[config.mk]
export PLATFORM = ihp-sg13g2
export DESIGN_NAME = xnor_pattern_detector
export DESIGN_NICKNAME = d
export VERILOG_FILES = /design/src/rtl/xnor_pattern_detector.sv
export SDC_FILE = /design/constraint.sdc
export NUM_CORES = 1
export LEC_CHECK = 0
export ABC_AREA = 0
export BUFFER_PORTS_ARGS = -buffer_cell sg13g2_buf_2
export CAP_MARGIN = 20
export CORE_AREA = 35 35 98 101
export DETAILED_ROUTE_END_ITERATION = 6
export DIE_AREA = 0 0 133 136
export PLACE_DENSITY = 0.8
export SYNTH_ARGS = -nofsm -noshare
export SYNTH_HDL_FRONTEND = slang
export SYNTH_SLANG_ARGS = --single-unit
export TNS_END_PERCENT = 100
[constraint.sdc]
create_clock -name clk -period 1.7 [get_ports clk]
set_input_delay 0.17 -clock clk [delete_from_list [all_inputs] [get_ports clk]]
set_output_delay 0.17 -clock clk [all_outputs]
set_load 0.1 [all_outputs]
[src/rtl/xnor_pattern_detector.sv]
// xnor_pattern_detector: serial pattern detector using per-bit XNOR comparison.
// A one-bit stream is shifted into a WIDTH-deep history and compared against a
// programmable pattern under a care mask. Each match pulses hit for one cycle
// and bumps a saturating hit counter. Overlapping and non-overlapping detection
// are both supported.
// Optional feature: define XNOR_PD_SCORE_EN to enable the masked-match score
// (popcount) output. When it is not defined, score is tied to zero.
module xnor_pattern_detector #(
  parameter int WIDTH   = 8,
  parameter int CNT_W   = 8,
  parameter int SCORE_W = $clog2(WIDTH + 1)
) (
  input  logic               clk,
  input  logic               rst_n,
  input  logic               in_valid,
  input  logic               in_bit,
  input  logic [WIDTH-1:0]   pattern,
  input  logic [WIDTH-1:0]   mask,
  input  logic               overlap,
  input  logic               clear,
  output logic               hit,
  output logic [CNT_W-1:0]   hit_count,
  output logic               fill_done,
  output logic [SCORE_W-1:0] score
);

  localparam int FILL_W = $clog2(WIDTH + 1);
  localparam logic [FILL_W-1:0] FULL    = FILL_W'(WIDTH);
  localparam logic [CNT_W-1:0]  CNT_MAX = '1;

  logic [WIDTH-1:0]  sr;
  logic [WIDTH-1:0]  next_sr;
  logic [FILL_W-1:0] fill;
  logic [FILL_W-1:0] fill_acc;
  logic [FILL_W-1:0] fill_next;
  logic              accept;
  logic              eligible;
  logic              match;
  logic              hit_now;

  // Decode this cycle's accept: shifted history, fill update and match result.
  always_comb begin
    accept    = in_valid & ~clear;
    next_sr   = {sr[WIDTH-2:0], in_bit};
    fill_acc  = (fill == FULL) ? FULL : fill + FILL_W'(1);
    eligible  = (fill_acc == FULL);
    match     = &(~mask | ~(next_sr ^ pattern));
    hit_now   = accept & eligible & match;
    // Non-overlapping mode restarts the fill so WIDTH fresh bits are needed.
    fill_next = (hit_now & ~overlap) ? '0 : fill_acc;
  end

  // History, fill, hit pulse and saturating counter; clear beats in_valid.
  always_ff @(posedge clk or negedge rst_n) begin
    if (!rst_n) begin
      sr        <= '0;
      fill      <= '0;
      hit       <= 1'b0;
      hit_count <= '0;
    end else if (clear) begin
      sr        <= '0;
      fill      <= '0;
      hit       <= 1'b0;
      hit_count <= '0;
    end else if (accept) begin
      sr   <= next_sr;
      fill <= fill_next;
      hit  <= hit_now;
      if (hit_now && (hit_count != CNT_MAX)) begin
        hit_count <= hit_count + CNT_W'(1);
      end
    end else begin
      hit <= 1'b0;
    end
  end

  assign fill_done = (fill == FULL);

`ifdef XNOR_PD_SCORE_EN
  logic [SCORE_W-1:0] score_next;
  logic [SCORE_W-1:0] score_q;

  // Popcount of masked bit positions that agree with the pattern.
  always_comb begin
    score_next = '0;
    for (int unsigned i = 0; i < WIDTH; i++) begin
      score_next = score_next + SCORE_W'(mask[i] & ~(next_sr[i] ^ pattern[i]));
    end
  end

  // Score updates on every accept, regardless of eligibility, and holds otherwise.
  always_ff @(posedge clk or negedge rst_n) begin
    if (!rst_n) begin
      score_q <= '0;
    end else if (clear) begin
      score_q <= '0;
    end else if (accept) begin
      score_q <= score_next;
    end
  end

  assign score = score_q;
`else
  assign score = '0;
`endif

endmodule

[ihp-sg13g2_excerpts/config.mk]
# From ihp-sg13g2/config.mk (excerpt)
# A value set with ?= is a default, which the design's own settings replace.
export DONT_USE_CELLS += \
sg13g2_lgcp_1 \
sg13g2_sighold \
sg13g2_slgcp_1 \
sg13g2_dfrbp_2
export IO_PLACER_V ?= Metal2
export IO_PLACER_H ?= Metal3
export MIN_ROUTING_LAYER    ?= Metal2
export MAX_ROUTING_LAYER    ?= Metal5
[ihp-sg13g2_excerpts/tech.lef]
# From ihp-sg13g2/lef/sg13g2_tech.lef (excerpt)
LAYER Metal1
  TYPE ROUTING ;
  DIRECTION HORIZONTAL ;
  PITCH 0.42 ;
  WIDTH 0.16 ;
END Metal1
LAYER Metal2
  TYPE ROUTING ;
  DIRECTION VERTICAL ;
  PITCH 0.48 ;
  WIDTH 0.20 ;
END Metal2
LAYER Metal3
  TYPE ROUTING ;
  DIRECTION HORIZONTAL ;
  PITCH 0.42 ;
  WIDTH 0.20 ;
END Metal3
LAYER Metal4
  TYPE ROUTING ;
  DIRECTION VERTICAL ;
  PITCH 0.48 ;
  WIDTH 0.20 ;
END Metal4
LAYER Metal5
  TYPE ROUTING ;
  DIRECTION HORIZONTAL ;
  PITCH 0.42 ;
  WIDTH 0.20 ;
END Metal5
# From ihp-sg13g2/lef/sg13g2_stdcell.lef (excerpt)
SITE CoreSite
  CLASS CORE ;
  SIZE 0.48 BY 3.78 ;
END CoreSite
[ihp-sg13g2_excerpts/setRC.tcl]
# From ihp-sg13g2/setRC.tcl (excerpt)
# kohm/um and pF/um, for estimates until the routed wires are extracted.
set_layer_rc -layer Metal2 -resistance 2.53519E-03 -capacitance 1.69121E-04
set_layer_rc -layer Metal3 -resistance 1.54329E-03 -capacitance 1.82832E-04
set_layer_rc -layer Metal4 -resistance 6.31424E-04 -capacitance 1.66454E-04
set_layer_rc -layer Metal5 -resistance 6.84051E-04 -capacitance 8.57431E-05
set_wire_rc -signal -resistance 2.07259E-03 -capacitance 1.73072E-04
set_wire_rc -clock -resistance 2.48603E-03 -capacitance 1.44812E-04
[ihp-sg13g2_excerpts/cells.lib]
/* Excerpt of the cell library that the flow read, with its values unchanged. It holds, for a
   selection of cell families, the type with the most total area after synthesis of the first run.
   Some cells of the worst setup path after synthesis of the first run are included. Delay tables
   are given for some arcs of that path. Where several tables fit an arc's edges, the slowest sets
   its delay; tables that set no delay on this path are left out. Other cells, attributes and tables
   are omitted. */
/* ihp-sg13g2/lib/sg13g2_stdcell_typ_1p20V_25C.lib */
library (sg13g2_stdcell_typ_1p20V_25C) {
  delay_model : table_lookup;
  capacitive_load_unit (1,pf);
  leakage_power_unit : "1pW";
  time_unit : "1ns";
  voltage_unit : "1V";
  nom_temperature : 25;
  nom_voltage : 1.2;
  operating_conditions (sg13g2_stdcell_typ_1p20V_25C) {
    process : 1;
    temperature : 25;
    voltage : 1.2;
  }
  lu_table_template (TIMING_DELAY_7x7ds1) {
    variable_1 : input_net_transition;
    variable_2 : total_output_net_capacitance;
  }
  cell (sg13g2_a21oi_1) {
    area : 9.072;
    cell_leakage_power : 114.477;
    pin (Y) {
      direction : "output";
      function : "!((A1*A2)+B1)";
    }
    pin (A1) {
      direction : "input";
      capacitance : 0.00301392;
    }
    pin (A2) {
      direction : "input";
      capacitance : 0.00304949;
    }
    pin (B1) {
      direction : "input";
      capacitance : 0.00287829;
    }
  }
  cell (sg13g2_dfrbpq_1) {
    area : 48.9888;
    cell_leakage_power : 510.516;
    pin (Q) {
      direction : "output";
      function : "IQ";
      timing () {
        related_pin : "CLK";
        timing_sense : non_unate;
        timing_type : rising_edge;
        cell_rise (TIMING_DELAY_7x7ds1) {
          index_1 ("0.0186, 0.0966, 0.174, 0.3294, 0.6408, 1.263, 2.5074");
          index_2 ("0.001, 0.0234, 0.039, 0.0648, 0.108, 0.18, 0.3");
          values ( \
            "0.156312, 0.221556, 0.264872, 0.336742, 0.456284, 0.655461, 0.98727", \
            "0.193883, 0.259702, 0.303134, 0.374646, 0.494267, 0.693571, 1.02603", \
            "0.219552, 0.28525, 0.328671, 0.400172, 0.519756, 0.718981, 1.05283", \
            "0.258003, 0.323679, 0.367198, 0.438686, 0.558207, 0.75734, 1.0894", \
            "0.313349, 0.378983, 0.422406, 0.494019, 0.613563, 0.812697, 1.14462", \
            "0.389671, 0.455303, 0.498808, 0.570266, 0.689911, 0.889149, 1.22102", \
            "0.492522, 0.55849, 0.601935, 0.673454, 0.793027, 0.992345, 1.32417" \
          );
        }
      }
    }
    pin (CLK) {
      direction : "input";
      capacitance : 0.00276968;
    }
    pin (D) {
      direction : "input";
      capacitance : 0.00141962;
    }
    pin (RESET_B) {
      direction : "input";
      capacitance : 0.00508666;
    }
    ff (IQ,IQN) {
      clear : "RESET_B'";
      clocked_on : "CLK";
      next_state : "D";
    }
  }
  cell (sg13g2_mux2_1) {
    area : 18.144;
    cell_leakage_power : 246.339;
    pin (X) {
      direction : "output";
      function : "(!S*A0)+(S*A1)";
      timing () {
        related_pin : "S";
        timing_sense : negative_unate;
        timing_type : combinational;
        when : "(A0 * !A1)";
        cell_rise (TIMING_DELAY_7x7ds1) {
          index_1 ("0.0186, 0.0966, 0.174, 0.3294, 0.6408, 1.263, 2.5074");
          index_2 ("0.001, 0.0234, 0.039, 0.0648, 0.108, 0.18, 0.3");
          values ( \
            "0.115562, 0.184804, 0.228487, 0.300162, 0.420002, 0.619189, 0.950864", \
            "0.148863, 0.218209, 0.261906, 0.333675, 0.453421, 0.652689, 0.984593", \
            "0.169573, 0.238893, 0.282511, 0.354227, 0.473924, 0.673092, 1.00505", \
            "0.198968, 0.268352, 0.312032, 0.383808, 0.503451, 0.702602, 1.03451", \
            "0.239616, 0.309238, 0.352924, 0.424786, 0.544443, 0.743686, 1.07545", \
            "0.291374, 0.361519, 0.405289, 0.477068, 0.596893, 0.796155, 1.12786", \
            "0.354329, 0.426147, 0.46997, 0.541779, 0.661602, 0.861093, 1.19323" \
          );
        }
      }
    }
    pin (A0) {
      direction : "input";
      capacitance : 0.00278055;
    }
    pin (A1) {
      direction : "input";
      capacitance : 0.00288461;
    }
    pin (S) {
      direction : "input";
      capacitance : 0.00505031;
    }
  }
  cell (sg13g2_nand2_1) {
    area : 7.2576;
    cell_leakage_power : 81.2456;
    pin (Y) {
      direction : "output";
      function : "!(A*B)";
    }
    pin (A) {
      direction : "input";
      capacitance : 0.00288593;
    }
    pin (B) {
      direction : "input";
      capacitance : 0.00297812;
    }
  }
  cell (sg13g2_xor2_1) {
    area : 14.5152;
    cell_leakage_power : 184.817;
    pin (X) {
      direction : "output";
      function : "(A^B)";
    }
    pin (A) {
      direction : "input";
      capacitance : 0.00574527;
    }
    pin (B) {
      direction : "input";
      capacitance : 0.00513561;
    }
  }
}
# Use of the excerpt's cells after synthesis of the first run

Cells by type:

| cell type                     | count | total area (µm²) |
|---|---|---|
| dfrbpq_1                      | 20    | 979.8 |
| nand2_1                       | 19    | 137.9 |
| xor2_1                        | 9     | 130.6 |
| mux2_1                        | 6     | 108.9 |
| a21oi_1                       | 8     | 72.6 |
| types not in the excerpt (23) | 68    | 664.0 |
| all cells                     | 130   | 2093.7 |

# Cell delays on the worst setup path before layout of the first run

OpenSTA, ideal clock, no wires.

Kind: reg2reg
Clock arrival at the launching flip-flop: 0.0000 ns

Arc by arc:

| cell type | arc      | transitions  | input slew (ns) | output load (pF) | cell delay (ns) | output arrival (ns) |
|---|---|---|---|---|---|---|
| dfrbpq_1  | CLK -> Q | rise -> rise | 0.0000          | 0.1170           | 0.4721          | 0.4721 |
| and4_2    | B -> X   | rise -> rise | 0.4784          | 0.0121           | 0.3128          | 0.7848 |
| nand4_1   | C -> Y   | rise -> fall | 0.0728          | 0.0171           | 0.2273          | 1.0122 |
| nand4_1   | D -> Y   | fall -> rise | 0.2777          | 0.0057           | 0.1296          | 1.1417 |
| nor4_2    | D -> Y   | rise -> fall | 0.1034          | 0.0050           | 0.0552          | 1.1969 |
| mux2_1    | S -> X   | fall -> rise | 0.0346          | 0.0014           | 0.1237          | 1.3206 |

Arrival: 1.3206 ns
Required time: 1.5816 ns
Setup slack: 0.2610 ns

==> results of run 1 <==
[state kept, by name, indices dropped and copies added, names as in the netlist]
name and count:
sr 7, fill 4, hit_count 8, hit 1
[layer usage]
metal   share of wire  wire (um)  track usage  up-vias
Metal2           0.47       2150       0.0819      466
Metal5              0          0            0        -
Metal3           0.50       2300       0.0620       18
Metal4          0.027        125            0        0
Metal1              -          -            -      530
[power groups by stage]
stage	sequential, mW	clock [mW]	combinational [mW]
2_1_floorplan	0.653	0	0.0484
3_3_place_gp	0.653	0	0.0731
3_5_place_dp	0.653	0	0.0763
4_1_cts	0.642	0.162	0.0766
5_1_grt	0.642	0.177	0.0832
6_report	0.642	0.157	0.0769
[metrics by stage]
step / power [mW] / area, sq um / std cells
after CTS: 0.881 / 2410 / 169
after global routing: 0.902 / 2410 / 169
after detailed placement: 0.730 / 2370 / 164
after floorplan: 0.701 / 2120 / 133
final: 0.876 / 2410 / 169
after global placement: 0.726 / 2370 / 164
[final cells by class]
type,instances,area share
tie cells,4,0.0120
flip-flops and latches,20,0.406
clock buffers,5,0.0188
repair buffers,42,0.150
inverters,5,0.0113
multi-input cells,93,0.402
[placed cells by master (no fill, tap or decap), drive strengths merged, types with 3 or more instances in the layout]
cell type and count:
buf 47, nor2 10, nand4 3, xor2 9, nor3 4, nand2 19
a22oi 3, nand3 4, mux2 6, o21ai 3, dfrbpq 20, nor4 7
inv 5, a21oi 8, nor2b 6, tielo 4
[final timing paths]
kind | to | slack [ns] | depth (start not counted)
setup / recovery | hit_count[3] | 0.34 | 6
setup reg to reg | hit_count[3] | 0.34 | 6
hold / removal | sr[0] | 0.16 | 3
max in group asynchronous | hit_count[5] | 1.21 | 2
min in group asynchronous | hit_count[1] | 0.20 | 1
hold reg to reg | sr[5] | 0.33 | 2
[worst max-delay path, delay by kind of cell (launching register included)]
| family | cells | cell delay, ns |
|---|---|---|
| buffers and inverters | 1 | 0.17 |
| flip-flops | 1 | 0.24 |
| multiplexers | 1 | 0.18 |
| AND/OR/NAND/NOR | 3 | 0.58 |
| XOR/XNOR | 1 | 0.10 |
[cell families after synthesis]
kind of cell           count (synthesis)  synth area share
AO/OA/AOI/OAI                         16            0.0762
XOR/XNOR                              11            0.0763
buffers and inverters                 16            0.0659
flip-flops                            20             0.468
multiplexers                           6            0.0520
other                                  1           0.00347
AND/OR/NAND/NOR                       60             0.258
==> qor.txt, run 1 <==
status = finished clean
Initial Util = 0.551
core box area = 3800 sq um
Antenna diodes = 0
Tapcells = 0
Worst EP required = 1.79 ns
Logic pwr share = 0.088
drt wl/cell = 27.1 um
via/cell ratio = 6.00
post-synthesis sequential area ratio = 0.468
# Post-CTS Setup Buffers = 0
Hold-fix buffers, CTS = 0
Die ar. = 18100 sq um
I/O pin total = 36
Fillers = 188
actual slew at the worst max-slew pin = 0.319 ns
DRT Pass-1 Iters = 4
Max Clk Rate = 0.733 GHz
Worst Setup End Kind = register
top-count cell post-synth = dfrbpq_1
GP Congestion = 0.553
Worst path slowest cell = nand3b_1
Primary FF master, synth = dfrbpq_1
register area = 980 sq um
overall die width = 133 um
CTS tree = done
DR vias = 1014
setup_tns = 0 ns
unrepaired setup endpoints after global routing = no
initial antenna violation count = 0
first-pass GRT wire length = 6780 um
Switch Pwr = 0.152 mW
hold path start = in_bit
Setup Skew = 0.00662 ns
clk sinks = 20
post-cts gate resize count = 0
Slew HR = 0.873
P per Cell Area = 363 nW/um^2
top-area cell type share of the netlist area = 0.468
Core Rows = 16
worst r2r src = fill[0]
Switching Fraction = 0.173
largest area contributor in the netlist = dfrbpq_1
initial DRC count = 25
routed wire length = 4570 um
die height = 136 um
port bufs = 31
Final Core Density = 0.634
root buf cell = buf_2
critical-path maximum fanout = 8
Critical Path Max Stage Delay = 0.28 ns
clk buf depth = 2
Setup WS pre-CTS = 0.353 ns
clock share of power = 0.179
cts bufs inserted = 5
number of max-cap violations = 0
H-tree depth = 2
Worst-Skew Late Latency = 0.20 ns
fin crit share = 0.803
HPWL after DPL = 3840 um
crit path DAT = 1.45 ns
Sequential Power Share = 0.733
ANT nets after route = 0
post-synthesis cell count = 130
clock slew at reported path FFs = 0.06 ns
Hold Vio Cnt, Final = 0
DR DRC count = 0
Final Critical Period = 1.36 ns
nets@finish = 193
total of warnings raised by yosys = 1
Syn Area/Cell = 16.1 sq um
startpoint types = register
Crit Path Class = register to register
Netlist Area Pre-Place = 2090 sq um
CP Cell Sequence = nand3_1 -> xnor2_1 -> nand3b_1 -> buf_1 -> nor4_2 -> mux2_1
Post-synth top cells = dfrbpq_1, nand2_1, nor2_1
layout cell share with drive strength beyond 1 = 0.225
static leakage = 99.2 nW
Int Power = 0.724 mW
fin worst setup slack = 0.335 ns
final hold slack = 0.160 ns
Final Max Tran Viols = 0
number of global-route vias before repair = 1011
largest net degree at the start of global routing = 9
min-delay worst type = input pin to register
critical path startpoint = fill[0]
Synth cell types = 28
top cells by area, synth = dfrbpq_1, nand2_1, xor2_1
setup violators final = 0
Remaining Overflow, GRT = 0
P&R area growth vs syn = 15.2%
Peak VDD IR = 4.85 mV
max-fanout violation count = 0
Seq cells post-synth = 20
area of the multi-input gates = 969 sq um
GRT Total Usage = 0.0354
Power figures use the tool's default switching activity.
==> run 2: changes to the inputs <==
- CORE_AREA: 35 35 98 101 -> not set
- CORE_MARGIN: not set -> 35
- CORE_UTILIZATION: not set -> 52
- DIE_AREA: 0 0 133 136 -> not set
- PLACE_DENSITY: 0.8 -> 0.78
- clock period: 1.7 -> 1.4 ns (I/O delays scaled with it)
==> run 2 against run 1 <==
Clock skew is 0.0025 ns lower. Hold slack worse by 0.024 ns. Combinational power is 23% higher. Clock power is 40% higher. Flip-flop and latch count stayed put. Design area is 3.2% higher.
==> qor.txt, run 2 (synthesized netlist as in run 1, its figures left out) <==
post-cts gate resize count = 0
number of global-route vias before repair = 961
Worst-Skew Late Latency = 0.20 ns
hold path start = in_bit
Crit Path Class = register to register
critical-path maximum fanout = 6
DR DRC count = 0
min-delay worst type = input pin to register
final non-filler cell total = 174
drt wl/cell = 26.6 um
Final Critical Period = 1.29 ns
cts bufs inserted = 5
overall die width = 133 um
Setup Skew = 0.00415 ns
clk sinks = 20
placed insts = 166
ANT nets after route = 0
Sequential Power Share = 0.713
max-fanout violation count = 0
final instance area = 2490 sq um
DR vias = 1003
status = finished clean
I/O pin total = 36
Switch Pwr = 0.191 mW
clock slew at reported path FFs = 0.06 ns
leading cell type in the layout, fill and taps excluded = buf_2
H-tree depth = 2
Metal4 wire len = 73 um
Hold-fix buffers, CTS = 0
initial DRC count = 44
startpoint types = register
routed wire length = 4630 um
DRT Pass-1 Iters = 4
number of max-cap violations = 0
fin crit share = 0.922
Final Core Density = 0.649
Die ar. = 17800 sq um
commonest cells after routing, fill and taps aside = buf_2, nand2_1, dfrbpq_1
Initial Util = 0.546
Regs by FF count = hit_count: 8 flops, sr: 7 flops, fill: 4 flops
largest net degree at the start of global routing = 9
first-pass GRT wire length = 6830 um
critical path startpoint = fill[0]
setup violators final = 0
Final Max Tran Viols = 0
Int Power = 0.903 mW
Setup WS pre-CTS = 0.0930 ns
GP Congestion = 0.517
number of flip-flops in the largest register = 8
worst r2r src = fill[0]
Antenna diodes = 0
Tapcells = 0
Core Rows = 16
Switching Fraction = 0.175
P per Cell Area = 440 nW/um^2
initial antenna violation count = 0
Fillers = 198
fin worst setup slack = 0.109 ns
die height = 133 um
Logic pwr share = 0.087
root buf cell = buf_2
Slew HR = 0.879
Top reg by flops = hit_count
Remaining Overflow, GRT = 0
clk buf depth = 2
Tot Pwr = 1.09 mW
CTS tree = done
Routed Metal2 length = 2530 um
Worst Setup End Kind = register
HPWL after DPL = 3930 um
static leakage = 95.6 nW
GRT Total Usage = 0.0355
Hold Vio Cnt, Final = 0
port bufs = 31
# Post-CTS Setup Buffers = 0
Peak VDD IR = 3.76 mV
Worst EP required = 1.48 ns
final hold slack = 0.136 ns
unrepaired setup endpoints after global routing = no
P&R area growth vs syn = 18.8%
total cell area at the placement stage = 2390 sq um
clock share of power = 0.201
nets@finish = 195
via/cell ratio = 5.76
crit path DAT = 1.37 ns
setup_tns = 0 ns
actual slew at the worst max-slew pin = 0.304 ns
Max Clk Rate = 0.774 GHz
routed wl Metal3 = 2030 um
core box area = 3830 sq um
layout cell share with drive strength beyond 1 = 0.259
run 2: cell count changes in the layout (fill, tap and decap cells not counted), sizes merged:
cell	before	now
buf	47	52
run 2: layout make-up:
| class | count | area (sq um) | area share |
|---|---|---|---|
| clock buffers | 8 | 67.1 | 0.0270 |
| inverters | 5 | 27.2 | 0.0109 |
| multi-input cells | 93 | 1000 | 0.403 |
| flip-flops and latches | 20 | 985 | 0.396 |
| tie cells | 4 | 29.0 | 0.0117 |
| repair buffers | 44 | 377 | 0.152 |
run 2: worst paths after layout:
path | endpoint | slack (ns) | depth (start not counted)
worst max register to register | hit_count[1] | 0.11 | 6
max in group asynchronous | hit_count[4] | 0.96 | 2
worst min-delay path | sr[0] | 0.14 | 3
worst min register to register | sr[3] | 0.33 | 2
worst max-delay path | hit_count[1] | 0.11 | 6
min in group asynchronous | sr[2] | 0.15 | 1
run 2: routing by layer:
layer / vias up / GRT usage / share of wire
Metal3: 12 / 0.0550 / 0.44
Metal4: 0 / 0 / 0.016
Metal1: 541 / - / -
Metal2: 450 / 0.0906 / 0.55
Metal5: - / 0 / 0
run 2: power by group through the flow:
stage	Combinational [mW]	Sequential (mW)	Clock (mW)
6_report	0.0948	0.780	0.220
3_5_place_dp	0.0932	0.794	0
3_3_place_gp	0.0906	0.793	0
4_1_cts	0.0933	0.780	0.225
2_1_floorplan	0.0588	0.793	0
5_1_grt	0.102	0.779	0.248
run 2: worst max-delay path: stages (launching register included):
cell and delay [ns]:
dfrbpq_1 0.24, nand3_1 0.14, xnor2_1 0.12, nand3b_1 0.14
buf_2 0.14, nor4_1 0.19, mux2_1 0.20
==> run 3: changes to the inputs <==
- GPL_TIMING_DRIVEN: not set -> 0
==> run 3 against run 2 <==
Power grew 0.69%. Largest power group unchanged. Via count grew 6.6%. Utilization rose by 2.7 points. Critical endpoint is now hit_count[6]. Cell count grew 4.0%. Design area rose by 4.1%. Maximum frequency grew 0.46%. Flip-flop and latch count is the same.
==> qor.txt, run 3 (synthesized netlist as in run 1, its figures left out) <==
status = finished clean
DRT Pass-1 Iters = 4
first-pass GRT wire length = 7110 um
number of flip-flops in the largest register = 8
setup violators final = 0
I/O pin total = 36
number of max-cap violations = 0
actual slew at the worst max-slew pin = 0.326 ns
DR vias = 1069
port bufs = 30
fin crit share = 0.918
clock share of power = 0.197
Slew HR = 0.870
Critical Path Max Stage Delay = 0.21 ns
ANT nets after route = 0
cts bufs inserted = 5
Tot Pwr = 1.10 mW
GP Congestion = 0.517
Setup WS pre-CTS = 0.00474 ns
core box area = 3830 sq um
total cell area at the placement stage = 2470 sq um
Hold-fix buffers, CTS = 0
Peak VDD IR = 2.57 mV
final hold slack = 0.130 ns
Worst path slowest cell = dfrbpq_1
drt wl/cell = 26.6 um
Metal4 wire len = 138 um
critical path's top delay family = simple AND/OR/NAND/NOR gates
Hold Vio Cnt, Final = 0
Setup Skew = 0.00729 ns
crit path DAT = 1.34 ns
Top reg by flops = hit_count
P per Cell Area = 426 nW/um^2
Crit Path Class = register to register
initial DRC count = 62
Antenna diodes = 0
min-delay worst type = input pin to register
Int Power = 0.909 mW
Final Max Tran Viols = 0
HPWL after DPL = 3950 um
H-tree depth = 2
overall die width = 133 um
routed wire length = 4820 um
root buf cell = buf_2
critical-path maximum fanout = 8
startpoint types = register
Max Clk Rate = 0.778 GHz
final instance area = 2590 sq um
leading cell type in the layout, fill and taps excluded = buf_2
P&R area growth vs syn = 23.7%
CTS tree = done
nets@finish = 202
CP Cell Sequence = xor2_1 -> a22oi_1 -> nand4_1 -> buf_4 -> buf_2 -> or4_1 -> a221oi_1
commonest cells after routing, fill and taps aside = buf_2, buf_1, nand2_1
Logic pwr share = 0.094
max-fanout violation count = 0
Remaining Overflow, GRT = 0
layout cell share with drive strength beyond 1 = 0.282
Switch Pwr = 0.192 mW
# Post-CTS Setup Buffers = 0
Worst-Skew Late Latency = 0.20 ns
Worst EP required = 1.46 ns
worst path buffer plus inverter count = 2
static leakage = 88.9 nW
fin worst setup slack = 0.115 ns
clock slew at reported path FFs = 0.06 ns
Routed Metal2 length = 2550 um
die height = 133 um
GRT Total Usage = 0.0361
Regs by FF count = hit_count: 8 flops, sr: 7 flops, fill: 4 flops
largest net degree at the start of global routing = 9
number of global-route vias before repair = 1077
DR DRC count = 0
routed wl Metal3 = 2130 um
clk buf depth = 2
Core Rows = 16
Initial Util = 0.546
initial antenna violation count = 0
Worst Setup End Kind = register
Final Critical Period = 1.29 ns
unrepaired setup endpoints after global routing = no
clk sinks = 20
Switching Fraction = 0.175
via/cell ratio = 5.91
Sequential Power Share = 0.709
Tapcells = 0
Die ar. = 17800 sq um
run 3: layer usage:
metal	vias up	part of all wire	GRT usage
Metal5	-	0	0
Metal4	0	0.029	0
Metal3	24	0.44	0.0574
Metal2	493	0.53	0.0904
Metal1	552	-	-
run 3: worst min-delay path, stage by stage:
cell	delay [ns]
buf_2	0.07
nand2_1	0.03
a21oi_1	0.05
run 3: final timing paths:
check                        from            to  slack (ns)  cells past startpoint
max                         sr[5]  hit_count[6]        0.11                      7
min                        in_bit         sr[0]        0.13                      3
max reg2reg                 sr[5]  hit_count[6]        0.11                      7
min reg2reg                 sr[0]         sr[1]        0.33                      2
max in group asynchronous   rst_n       fill[3]        0.79                      3
min in group asynchronous   rst_n         sr[3]        0.30                      2
run 3: cell type report:
cell class                 count  area, sq um
multi-input combinational     93         1010
timing repair buffer          40          354
fill                         199         1240
inverter                       5         27.2
sequential                    20          989
buffer                        11          111
clock buffer                   8         67.1
tie                            4         29.0
run 3: through the flow:
step,TNS [ns],cells,util
global route,0,181,0.676
detailed placement,0,173,0.643
global placement,0,163,0.625
finish,0,181,0.676
floorplan,0,133,-
CTS,-0.0762,181,0.661
run 3: what timing repair did:
action | CTS | global route
pin swaps | 0 | 2
resized for setup | 0 | 9
endpoints found under the setup margin | 4 | 10
run 3: power by group through the flow:
| stage | Clock, mW | Combinational (mW) | Sequential [mW] |
|---|---|---|---|
| 6_report | 0.217 | 0.103 | 0.781 |
| 5_1_grt | 0.241 | 0.111 | 0.780 |
| 4_1_cts | 0.222 | 0.101 | 0.780 |
| 3_5_place_dp | 0 | 0.101 | 0.794 |
| 3_3_place_gp | 0 | 0.0912 | 0.793 |
| 2_1_floorplan | 0 | 0.0588 | 0.793 |
